==> config.mk <==
export PLATFORM = asap7
export DESIGN_NAME = sigmoid_pipe
export DESIGN_NICKNAME = d
export VERILOG_FILES = /design/src/rtl/sigmoid_pipe.sv
export SDC_FILE = /design/constraint.sdc
export NUM_CORES = 1
export LEC_CHECK = 0
export CORE_ASPECT_RATIO = 1.2
export CORE_MARGIN = 1
export CORE_UTILIZATION = 40
export CORNER = TC
export DETAILED_ROUTE_END_ITERATION = 16
export DONT_BUFFER_PORTS = 1
export REMOVE_ABC_BUFFERS = 1
export SYNTH_ARGS = -nofsm -noshare
export SYNTH_HDL_FRONTEND = slang
export SYNTH_SLANG_ARGS = --single-unit
==> constraint.sdc <==
# times in ps, capacitances in fF
create_clock -name clk -period 720 [get_ports clk]
set_input_delay 144 -clock clk [delete_from_list [all_inputs] [get_ports clk]]
set_output_delay 144 -clock clk [all_outputs]
set_load 1 [all_outputs]
==> src/rtl/sigmoid_pipe.sv <==
// Streaming multi-lane sigmoid using a shift-only piecewise-linear approximation, 3-stage pipeline.
// Define SIGMOID_SATCNT_EN to add the sat_cnt port counting lanes that hit the saturated region.
module sigmoid_pipe #(
  parameter int LANES  = 1,
  parameter int DATA_W = 8,
  parameter int FRAC_W = 3,
  parameter int OUT_W  = 8
) (
  input  logic                      clk,
  input  logic                      rst_n,
  input  logic                      in_valid,
  output logic                      in_ready,
  input  logic [LANES*DATA_W-1:0]   in_data,
  output logic                      out_valid,
  input  logic                      out_ready,
  output logic [LANES*OUT_W-1:0]    out_data
`ifdef SIGMOID_SATCNT_EN
  ,
  output logic [15:0]               sat_cnt
`endif
);

  localparam int IF_W = FRAC_W + 5;
  localparam int YW   = IF_W + 1;
  localparam int AW   = DATA_W + 3;
  localparam int SW   = DATA_W + IF_W + 2;
  localparam int RW   = YW + OUT_W + 1;
  localparam int RSH  = (IF_W > OUT_W) ? IF_W - OUT_W : 0;
  localparam int LSH  = (OUT_W > IF_W) ? OUT_W - IF_W : 0;

  // 2.375 is rounded up when FRAC_W cannot represent it exactly
  localparam logic [AW-1:0] TH_R1   = AW'(1 << FRAC_W);
  localparam logic [AW-1:0] TH_R2   = AW'((19 * (1 << FRAC_W) + 7) / 8);
  localparam logic [AW-1:0] TH_R3   = AW'(5 * (1 << FRAC_W));
  localparam logic [RW-1:0] HALF    = RW'((1 << RSH) >> 1);
  localparam logic [RW-1:0] OUT_MAX = RW'({OUT_W{1'b1}});
  localparam logic [YW-1:0] Y_ONE   = {1'b1, {IF_W{1'b0}}};

  function automatic logic [DATA_W-1:0] abs_val(input logic [DATA_W-1:0] x);
    return x[DATA_W-1] ? (~x + 1'b1) : x;
  endfunction

  function automatic logic [1:0] region(input logic [DATA_W-1:0] a);
    logic [AW-1:0] ax;
    ax = AW'(a);
    if (ax < TH_R1)      return 2'd0;
    else if (ax < TH_R2) return 2'd1;
    else if (ax < TH_R3) return 2'd2;
    else                 return 2'd3;
  endfunction

  // Slopes are pure shifts of a into the IF_W-fraction domain, so every segment is exact
  function automatic logic [YW-1:0] plan_y(input logic [DATA_W-1:0] a, input logic [1:0] rg);
    logic [SW-1:0] ax;
    logic [SW-1:0] y;
    ax = SW'(a);
    case (rg)
      2'd0:    y = (ax << 3) + (SW'(1) << (IF_W - 1));
      2'd1:    y = (ax << 2) + (SW'(5) << (IF_W - 3));
      2'd2:    y = ax + (SW'(27) << FRAC_W);
      default: y = SW'(Y_ONE);
    endcase
    return YW'(y);
  endfunction

  function automatic logic [OUT_W-1:0] round_sat(input logic [YW-1:0] y, input logic s);
    logic [YW-1:0] t;
    logic [RW-1:0] v;
    t = s ? (Y_ONE - y) : y;
    v = ((RW'(t) + HALF) >> RSH) << LSH;
    return (v > OUT_MAX) ? {OUT_W{1'b1}} : OUT_W'(v);
  endfunction

  logic              en;
  logic              vld_p0, vld_p1, vld_p2;
  logic [DATA_W-1:0] a_p0  [LANES];
  logic [1:0]        rg_p0 [LANES];
  logic [LANES-1:0]  s_p0;
  logic [YW-1:0]     y_p1  [LANES];
  logic [LANES-1:0]  s_p1;

  assign en        = ~vld_p2 | out_ready;
  assign in_ready  = en;
  assign out_valid = vld_p2;

  always_ff @(posedge clk) begin
    if (en) begin
      for (int i = 0; i < LANES; i++) begin
        // p0: magnitude, sign, region
        a_p0[i]  <= abs_val(in_data[i*DATA_W +: DATA_W]);
        rg_p0[i] <= region(abs_val(in_data[i*DATA_W +: DATA_W]));
        s_p0[i]  <= in_data[i*DATA_W + DATA_W - 1];
        // p1: positive-half PLAN value
        y_p1[i]  <= plan_y(a_p0[i], rg_p0[i]);
        s_p1[i]  <= s_p0[i];
      end
    end
  end

  always_ff @(posedge clk or negedge rst_n) begin
    if (!rst_n) begin
      vld_p0   <= 1'b0;
      vld_p1   <= 1'b0;
      vld_p2   <= 1'b0;
      out_data <= '0;
    end else if (en) begin
      vld_p0 <= in_valid;
      vld_p1 <= vld_p0;
      vld_p2 <= vld_p1;
      // p2: mirror for negative inputs, round, clamp
      for (int i = 0; i < LANES; i++)
        out_data[i*OUT_W +: OUT_W] <= round_sat(y_p1[i], s_p1[i]);
    end
  end

`ifdef SIGMOID_SATCNT_EN
  logic [LANES-1:0] r3_p1;
  logic [LANES-1:0] r3_p2;
  logic [31:0]      sat_sum;
  logic [15:0]      sat_nxt;

  always_ff @(posedge clk) begin
    if (en) begin
      for (int i = 0; i < LANES; i++)
        r3_p1[i] <= (rg_p0[i] == 2'd3);
    end
  end

  always_ff @(posedge clk or negedge rst_n) begin
    if (!rst_n)  r3_p2 <= '0;
    else if (en) r3_p2 <= r3_p1;
  end

  always_comb begin
    sat_sum = 32'(sat_cnt);
    for (int i = 0; i < LANES; i++)
      sat_sum = sat_sum + 32'(r3_p2[i]);
    sat_nxt = (sat_sum > 32'h0000_FFFF) ? 16'hFFFF : sat_sum[15:0];
  end

  always_ff @(posedge clk or negedge rst_n) begin
    if (!rst_n)                   sat_cnt <= 16'd0;
    else if (vld_p2 && out_ready) sat_cnt <= sat_nxt;
  end
`endif

endmodule

==> impl_metrics.json, run 1 <==
{
  "path_cells": "NOR2x1, BUFx3, INVx1",
  "synth_comb_area_leader": "compound AO/OA/AOI/OAI gates",
  "hpwl_um": 309.6,
  "routedWlPerCell_um": 1.401,
  "first_pass_iters": 4,
  "p_int_uw": 145.9,
  "fmax_mhz": 2342,
  "crit_type": "in2out",
  "track_usage": 0.04751,
  "ys_seq_area_frac": 0.3611,
  "final.setup.worst_slack_ps": 293.0,
  "power_density_nw_per_um2": 7294,
  "vdd_drop_max_mv": 1.206,
  "synth_area_um2": 28.50,
  "pwr-share-seq": 0.463,
  "grt_pass1_wl_um": 681,
  "ctsHoldBuffers": 0,
  "cp_slowest_cell": "INVx1",
  "final_area_um2": 30.40,
  "worstSkewPairLatency_ps": 50,
  "r2r-start": "out_valid",
  "first_global_vias": 1623,
  "start_util": 0.4172,
  "synth_cell_types": 34,
  "drt-m2-wl_um": 157,
  "start_kind": "input port",
  "power_switching_uw": 75.84,
  "ys_ff_latch": 32,
  "synthSimpleGateAreaFrac": 0.1882,
  "ys.flop_type": "DFFHQNx1",
  "drive_above_1_share": 0.2798,
  "yosys.cell_count.top_type": "INVx1",
  "run_status": "completed",
  "nNetsFinal": 230,
  "combPwrFrac": 0.398,
  "post-cts-setup-buffer-count": 0,
  "leakage_uw": 0.02121,
  "yosysTopAreaCell": "DFFHQNx1",
  "crit_fanout": 23,
  "hold_viol_final": 0,
  "reg2reg_depth": 6,
  "min_period_over_period": 0.5930,
  "fin_util": 0.4449,
  "core_area_um2": 68.32,
  "syn_area_per_cell_um2": 0.1326,
  "switching_share": 0.3420,
  "grt.overflow.total": 0,
  "whs_path_depth": 1,
  "clkPwrFrac": 0.139,
  "reg2reg_to": "out_data[4]",
  "setup_violations": 0,
  "synth_area_leaders": "DFFHQNx1 21%, DFFASRHQNx1 15%, XNOR2x2 8.4%",
  "cp.arrival_ps": 283,
  "layout_min_cycle_time_ps": 427.0,
  "tightest_slew_ps": 152.3,
  "rows": 33,
  "fin_hold_ws_ps": 47.60,
  "antenna_cells": 0,
  "ant_nets": 0,
  "worstPathRequired_ps": 576,
  "wl_m3_um": 205,
  "rsz0062_at_grt": "false",
  "synth-xor-area-share": 0.1079,
  "ys_warn_count": 1,
  "die_w_um": 9.706,
  "critical-path-max-stage-delay_ps": 86,
  "drtIter0Drc": 45,
  "grt_max_degree": 24,
  "synth_top_area_frac": 0.2148,
  "cts.path.max_buffers": 2,
  "cts.clk_slew.worst_paths_ps": 29,
  "synthTopCellsByCount": "26 x INVx1, 21 x DFFHQNx1, 19 x AO21x1",
  "hp-class": "reg2reg",
  "endpoint_kind": "output port",
  "synth_fa_ha_area_frac": 0.004604,
  "cts-resized-gates": 0,
  "via_per_inst": 6.007,
  "area_growth_pct": 6.649,
  "port_buffers": 0,
  "hold_start": "a_p0[0][1]",
  "crit_buf_inv": 2,
  "die-height_um": 11.25,
  "root_buffer": "BUFx2",
  "synthArstFlopShare": 0.3438,
  "synth-compound-area-share": 0.2517,
  "slew_viol_final": 0,
  "rrSetupSlack_ps": 372,
  "routed-via-count": 1706,
  "h-tree-depth": 2,
  "cts_tree": "done",
  "dp_slack_ps": 291.7,
  "cts_sinks": 32,
  "io_pins": 22,
  "tns_ps": 0,
  "design.die.area_um2": 109.2,
  "m4WireLength_um": 24,
  "critPathTopFamily": "buffers and inverters",
  "slew_headroom": 0.5239,
  "drc_errors": 0,
  "wl_um": 398,
  "postSynthCellCount": 215,
  "placedInstanceArea_um2": 29.76,
  "gp_congestion": 0.5312,
  "maxCapViolCount": 0,
  "skew_ps": 3.804,
  "hold_end": "y_p1[0][1]",
  "cts-buffers-inserted": 5
}
==> state kept, by name, summed over array words and instances, names as in the netlist <==
name	count
s_p1	1
rg_p0	2
vld_p1	1
out_valid	1
y_p1	9
vld_p0	1
a_p0	8
s_p0	1
out_data	8
==> final cells by class <==
class / count / area [um^2]
fillers: 362 / 37.92
clock buffers: 7 / 0.6415
flip-flops and latches: 32 / 10.29
tie cells: 11 / 0.4811
inverters: 26 / 1.137
well taps: 66 / 1.925
multi-input cells: 140 / 15.75
repair buffers: 2 / 0.1750
==> worst max-delay path by stage <==
stage / endpoint / slack [ps] / cells past startpoint / from
2_1_floorplan: in_ready / 211 / 2 / out_ready
3_3_place_gp: in_ready / 292 / 3 / out_ready
3_5_place_dp: in_ready / 292 / 3 / out_ready
4_1_cts: in_ready / 291 / 3 / out_ready
5_1_grt: in_ready / 283 / 3 / out_ready
6_report: in_ready / 293 / 3 / out_ready
==> metal layers <==
| metal | track usage | vias up | part of all wire |
|---|---|---|---|
| M7 | 0 | - | 0 |
| M6 | 0 | 0 | 0 |
| M5 | 0.01959 | 0 | 0.028 |
| M4 | 0.01856 | 10 | 0.060 |
| M3 | 0.1046 | 52 | 0.52 |
| M2 | 0.08799 | 923 | 0.39 |
| M1 | - | 721 | - |
==> power by group through the flow <==
stage | registers (uW) | clock network (uW) | logic, uW
6_report | 103 | 30.9 | 88.2
5_1_grt | 104 | 33.1 | 93.0
4_1_cts | 103 | 31.7 | 89.1
3_5_place_dp | 105 | 0 | 89.0
3_3_place_gp | 105 | 0 | 88.5
2_1_floorplan | 102 | 0 | 83.2
==> cell usage in the layout, fill, tap and decap left out, drive strengths merged, types with 6 or more instances in the layout <==
cell type	instances
DFFASRHQN	11
INV	26
XNOR2	16
TIEHI	11
AND2	10
OA21	17
BUF	9
NOR2	13
AO221	6
DFFHQN	21
AOI22	8
AO21	20
NAND2	9
==> through the flow <==
step / cells / total power (uW)
finish: 284 / 221.7
global route: 284 / 230.4
CTS: 284 / 223.8
detailed placement: 277 / 194.3
global placement: 277 / 193.9
floorplan: 209 / 185.6
==> logic make-up after synthesis <==
family | Yosys count
AO/OA/AOI/OAI | 64
XOR/XNOR | 19
adder cells (fa/ha/maj) | 1
buffers and inverters | 42
flip-flops | 32
other | 1
AND/OR/NAND/NOR | 56
No activity file was read; power rests on OpenSTA's default activity.
==> inputs of run 2 (changes only) <==
==> constraint.sdc (replaced) <==
# times in ps, capacitances in fF
create_clock -name clk -period 419 [get_ports clk]
set_input_delay 83.8 -clock clk [delete_from_list [all_inputs] [get_ports clk]]
set_output_delay 83.8 -clock clk [all_outputs]
set_load 1 [all_outputs]
==> impl_metrics.json, run 2 (synthesized netlist as in run 1, its figures left out) <==
{
  "first_pass_iters": 3,
  "die-height_um": 11.25,
  "path_cells": "NOR2x1, INVx1, BUFx6f",
  "rrSetupSlack_ps": 161,
  "cts_sinks": 32,
  "m4WireLength_um": 21,
  "layout_min_cycle_time_ps": 292.3,
  "ant_nets": 0,
  "start_kind": "flip-flop",
  "routedWlPerCell_um": 1.439,
  "first_global_vias": 1635,
  "vdd_drop_max_mv": 1.987,
  "fmax_mhz": 3421,
  "grt_pass1_wl_um": 695,
  "drt-m2-wl_um": 163,
  "setup_violations": 0,
  "slew_headroom": 0.7139,
  "rows": 33,
  "total_power_uw": 389.2,
  "regArea_um2": 10.29,
  "crit_type": "reg2out",
  "layout_common_cells": "26 x INVx1, 21 x DFFHQNx1, 19 x AO21x1",
  "cp_slowest_cell": "DFFASRHQNx1",
  "top_register": "y_p1",
  "skew_ps": 6.373,
  "combPwrFrac": 0.394,
  "io_pins": 22,
  "track_usage": 0.04797,
  "port_buffers": 0,
  "hold_viol_final": 0,
  "power_switching_uw": 131.6,
  "drtIter0Drc": 58,
  "leakage_uw": 0.02167,
  "critical-path-max-stage-delay_ps": 66,
  "start_util": 0.4172,
  "nFillCells": 364,
  "maxCapViolCount": 0,
  "p_int_uw": 257.6,
  "drc_errors": 0,
  "root_buffer": "BUFx2",
  "grt_max_degree": 23,
  "fin_cells": 287,
  "nNetsFinal": 232,
  "slew_viol_final": 0,
  "design.die.area_um2": 109.2,
  "clkPwrFrac": 0.153,
  "cts.path.max_buffers": 2,
  "cts-resized-gates": 0,
  "tightest_slew_ps": 91.57,
  "drive_above_1_share": 0.2896,
  "worstSkewPairLatency_ps": 52,
  "gp_congestion": 0.5271,
  "die_w_um": 9.706,
  "hp-class": "in2async",
  "dp_slack_ps": 164.6,
  "multi_input_area_um2": 15.75,
  "wl_m3_um": 215,
  "core_area_um2": 68.32,
  "top_regs": "y_p1: 9 flops, a_p0: 8 flops, out_data: 8 flops",
  "hpwl_um": 313.7,
  "critPathTopFamily": "buffers and inverters",
  "cts-buffers-inserted": 5,
  "min_period_over_period": 0.6977,
  "antenna_cells": 0,
  "wl_um": 413,
  "switching_share": 0.3381,
  "placed_cells": 278,
  "rsz0062_at_grt": "false",
  "h-tree-depth": 2,
  "power_density_nw_per_um2": 12650,
  "endpoint_kind": "output port",
  "pwr-share-seq": 0.453,
  "cp.arrival_ps": 209,
  "run_status": "completed",
  "fin_util": 0.4503,
  "grt.overflow.total": 0,
  "crit_buf_inv": 2,
  "largest_register_ff_count": 9,
  "routed-via-count": 1737,
  "worstPathRequired_ps": 335,
  "final_common_cell": "INVx1",
  "crit_fanout": 18,
  "via_per_inst": 6.052,
  "final.setup.worst_slack_ps": 126.7,
  "highest_layer": "M5",
  "cts_tree": "done",
  "area_growth_pct": 7.928,
  "cts.clk_slew.worst_paths_ps": 33
}
-- run 2: timing repair --
action / in CTS / in global routing
endpoints found under the hold margin: 0 / 4
hold buffers: 0 / 1
setup buffers: 0 / 0
-- run 2: per-stage QoR --
stage                     area [um^2]  TNS, ps  hold slack (ps)
after floorplan                 27.66   -10.42            51.41
after global placement          29.90        0            52.40
after detailed placement        29.90        0            53.24
after CTS                       30.69        0            2.711
after global routing            30.76        0           0.2194
final                           30.76        0            4.674
-- run 2: layer usage --
| metal | up-vias | global-route usage |
|---|---|---|
| M7 | - | 0 |
| M6 | 0 | 0 |
| M5 | 0 | 0.02077 |
| M4 | 10 | 0.01856 |
| M3 | 43 | 0.1055 |
| M2 | 958 | 0.08835 |
| M1 | 726 | - |
-- run 2: cell type report --
type	count	area share
Multi-Input combinational cell	140	0.5118
Sequential cell	32	0.3346
Tap cell	66	0.06256
Inverter	26	0.03697
Clock buffer	8	0.02559
Tie cell	11	0.01564
Timing Repair Buffer	4	0.01280
-- run 2: final timing paths --
| kind | from | endpoint | cells past startpoint |
|---|---|---|---|
| max | out_valid | in_ready | 3 |
| min | rst_n | vld_p1 | 0 |
| max reg2reg | rg_p0[0][0] | y_p1[0][7] | 5 |
| min reg2reg | a_p0[0][1] | y_p1[0][1] | 1 |
| max in group asynchronous | rst_n | out_data[2] | 1 |
| min in group clk | in_valid | vld_p0 | 1 |
-- run 2: power groups by stage --
stage                     sequential [uW]  clock, uW  combinational (uW)
after global placement                181          0                 154
after floorplan                       176          0                 143
final                                 176       59.5                 154
after CTS                             177       60.8                 155
after detailed placement              180          0                 154
after global routing                  179       63.2                 163
-- run 2: worst register-to-register path: stages, from the launching register on --
cell and delay (ps):
DFFHQNx1 91, INVx1 54, AO21x1 35, AO221x1 28
AO221x1 29, OA21x2 18
==> inputs of run 3 (changes only) <==
==> constraint.sdc (replaced) <==
# times in ps, capacitances in fF
create_clock -name clk -period 280 [get_ports clk]
set_input_delay 56 -clock clk [delete_from_list [all_inputs] [get_ports clk]]
set_output_delay 56 -clock clk [all_outputs]
set_load 1 [all_outputs]
==> impl_metrics.json, run 3 (synthesized netlist as in run 1, its figures left out) <==
{
  "worstSkewPairLatency_ps": 51,
  "drc_errors": 0,
  "slew_headroom": 0.7207,
  "setup_violations": 0,
  "routed-via-count": 1725,
  "wl_um": 424,
  "cts-resized-gates": 0,
  "nNetsFinal": 237,
  "cts-buffers-inserted": 5,
  "run_status": "completed",
  "design.die.area_um2": 109.2,
  "largest_register_ff_count": 9,
  "tightest_slew_ps": 89.38,
  "endpoint_kind": "output port",
  "antenna_cells": 0,
  "gp_congestion": 0.5306,
  "drive_above_1_share": 0.3053,
  "rows": 33,
  "cts_sinks": 32,
  "layout_common_cells": "26 x INVx1, 21 x DFFHQNx1, 19 x AO21x1",
  "skew_ps": 4.342,
  "cts.path.max_buffers": 2,
  "worstPathRequired_ps": 224,
  "cp.arrival_ps": 188,
  "io_pins": 22,
  "first_global_vias": 1722,
  "layout_min_cycle_time_ps": 244.4,
  "maxCapViolCount": 0,
  "nFillCells": 382,
  "leakage_uw": 0.02212,
  "start_kind": "flip-flop",
  "root_buffer": "BUFx2",
  "hpwl_um": 320.3,
  "drtIter0Drc": 42,
  "grt.overflow.total": 0,
  "crit_type": "reg2out",
  "grt_pass1_wl_um": 732,
  "top_regs": "y_p1: 9 flops, a_p0: 8 flops, out_data: 8 flops",
  "first_pass_iters": 2,
  "port_buffers": 0,
  "vdd_drop_max_mv": 3.170,
  "track_usage": 0.05124,
  "h-tree-depth": 2,
  "die_w_um": 9.706,
  "cts.clk_slew.worst_paths_ps": 28,
  "area_growth_pct": 9.104,
  "final_common_cell": "INVx1",
  "hold_viol_final": 0,
  "core_area_um2": 68.32,
  "crit_fanout": 34,
  "routedWlPerCell_um": 1.452,
  "slew_viol_final": 0,
  "fin_hold_ws_ps": 6.726,
  "fmax_mhz": 4092,
  "power_density_nw_per_um2": 18740,
  "cts_tree": "done",
  "top_register": "y_p1",
  "grt_max_degree": 35,
  "die-height_um": 11.25,
  "via_per_inst": 5.908,
  "rsz0062_at_grt": "false",
  "hp-class": "in2reg",
  "min_period_over_period": 0.8728,
  "start_util": 0.4172,
  "total_power_uw": 582.8,
  "ant_nets": 0
}
run 3: cell types whose count changed in the layout (fill, tap and decap cells not counted):
cell and delta:
BUFx10 +1, BUFx2 +3, BUFx3 +3, BUFx8 -2
run 3: layout make-up:
cell class | count | area (um^2) | share of cell area
well taps | 66 | 1.925 | 0.06188
repair buffers | 9 | 0.8019 | 0.02579
flip-flops and latches | 32 | 10.29 | 0.3310
multi-input cells | 140 | 15.75 | 0.5063
inverters | 26 | 1.137 | 0.03657
tie cells | 11 | 0.4811 | 0.01547
clock buffers | 8 | 0.7144 | 0.02297
run 3: per-layer routing:
| layer | routed length [um] | up-vias | track usage |
|---|---|---|---|
| M1 | - | 735 | - |
| M2 | 167 | 935 | 0.09387 |
| M3 | 223 | 47 | 0.1159 |
| M4 | 21 | 8 | 0.01710 |
| M5 | 12 | 0 | 0.02116 |
| M6 | 0 | 0 | 0 |
| M7 | 0 | - | 0 |
run 3: worst paths after layout:
path,to,depth (start not counted),slack (ps),start
hold reg to reg,out_valid,1,50,vld_p1
max in group asynchronous,out_valid,2,246,rst_n
setup / recovery,in_ready,3,36,out_valid
min in group asynchronous,out_data[3],2,15,rst_n
hold / removal,a_p0[0][0],1,7,in_data[0]
setup reg to reg,out_data[1],5,41,y_p1[0][1]
run 3: metrics by stage:
step | cells | cell area [um^2] | setup TNS, ps | utilization | worst slack [ps]
after floorplan | 209 | 27.66 | -2810 | - | -132.9
after global placement | 281 | 30.17 | 0 | 0.4415 | 43.36
after detailed placement | 281 | 30.17 | 0 | 0.4415 | 41.46
after CTS | 291 | 31.03 | 0 | 0.4541 | 32.25
after global routing | 292 | 31.10 | 0 | 0.4552 | 22.21
final | 292 | 31.10 | 0 | 0.4552 | 35.61
run 3: critical path: stages, from the launching register on:
cell and delay (ps):
DFFASRHQNx1 65, NOR2x1 19, INVx1 14, BUFx6f 33
run 3: timing repair:
item,4_1_cts,5_1_grt
hold buffers,2,1
hold endpoints to repair,11,1
setup buffers,0,0
setup endpoints to repair,0,0
run 3: power by group:
| group | total (uW) | internal (uW) | switching [uW] | leakage, uW |
|---|---|---|---|---|
| clock | 83.3 | 40.0 | 43.3 | 0.000784 |
| combinational | 244 | 137 | 107 | 0.0144 |
| sequential | 256 | 208 | 47.9 | 0.00695 |
| total | 583 | 384 | 199 | 0.0221 |
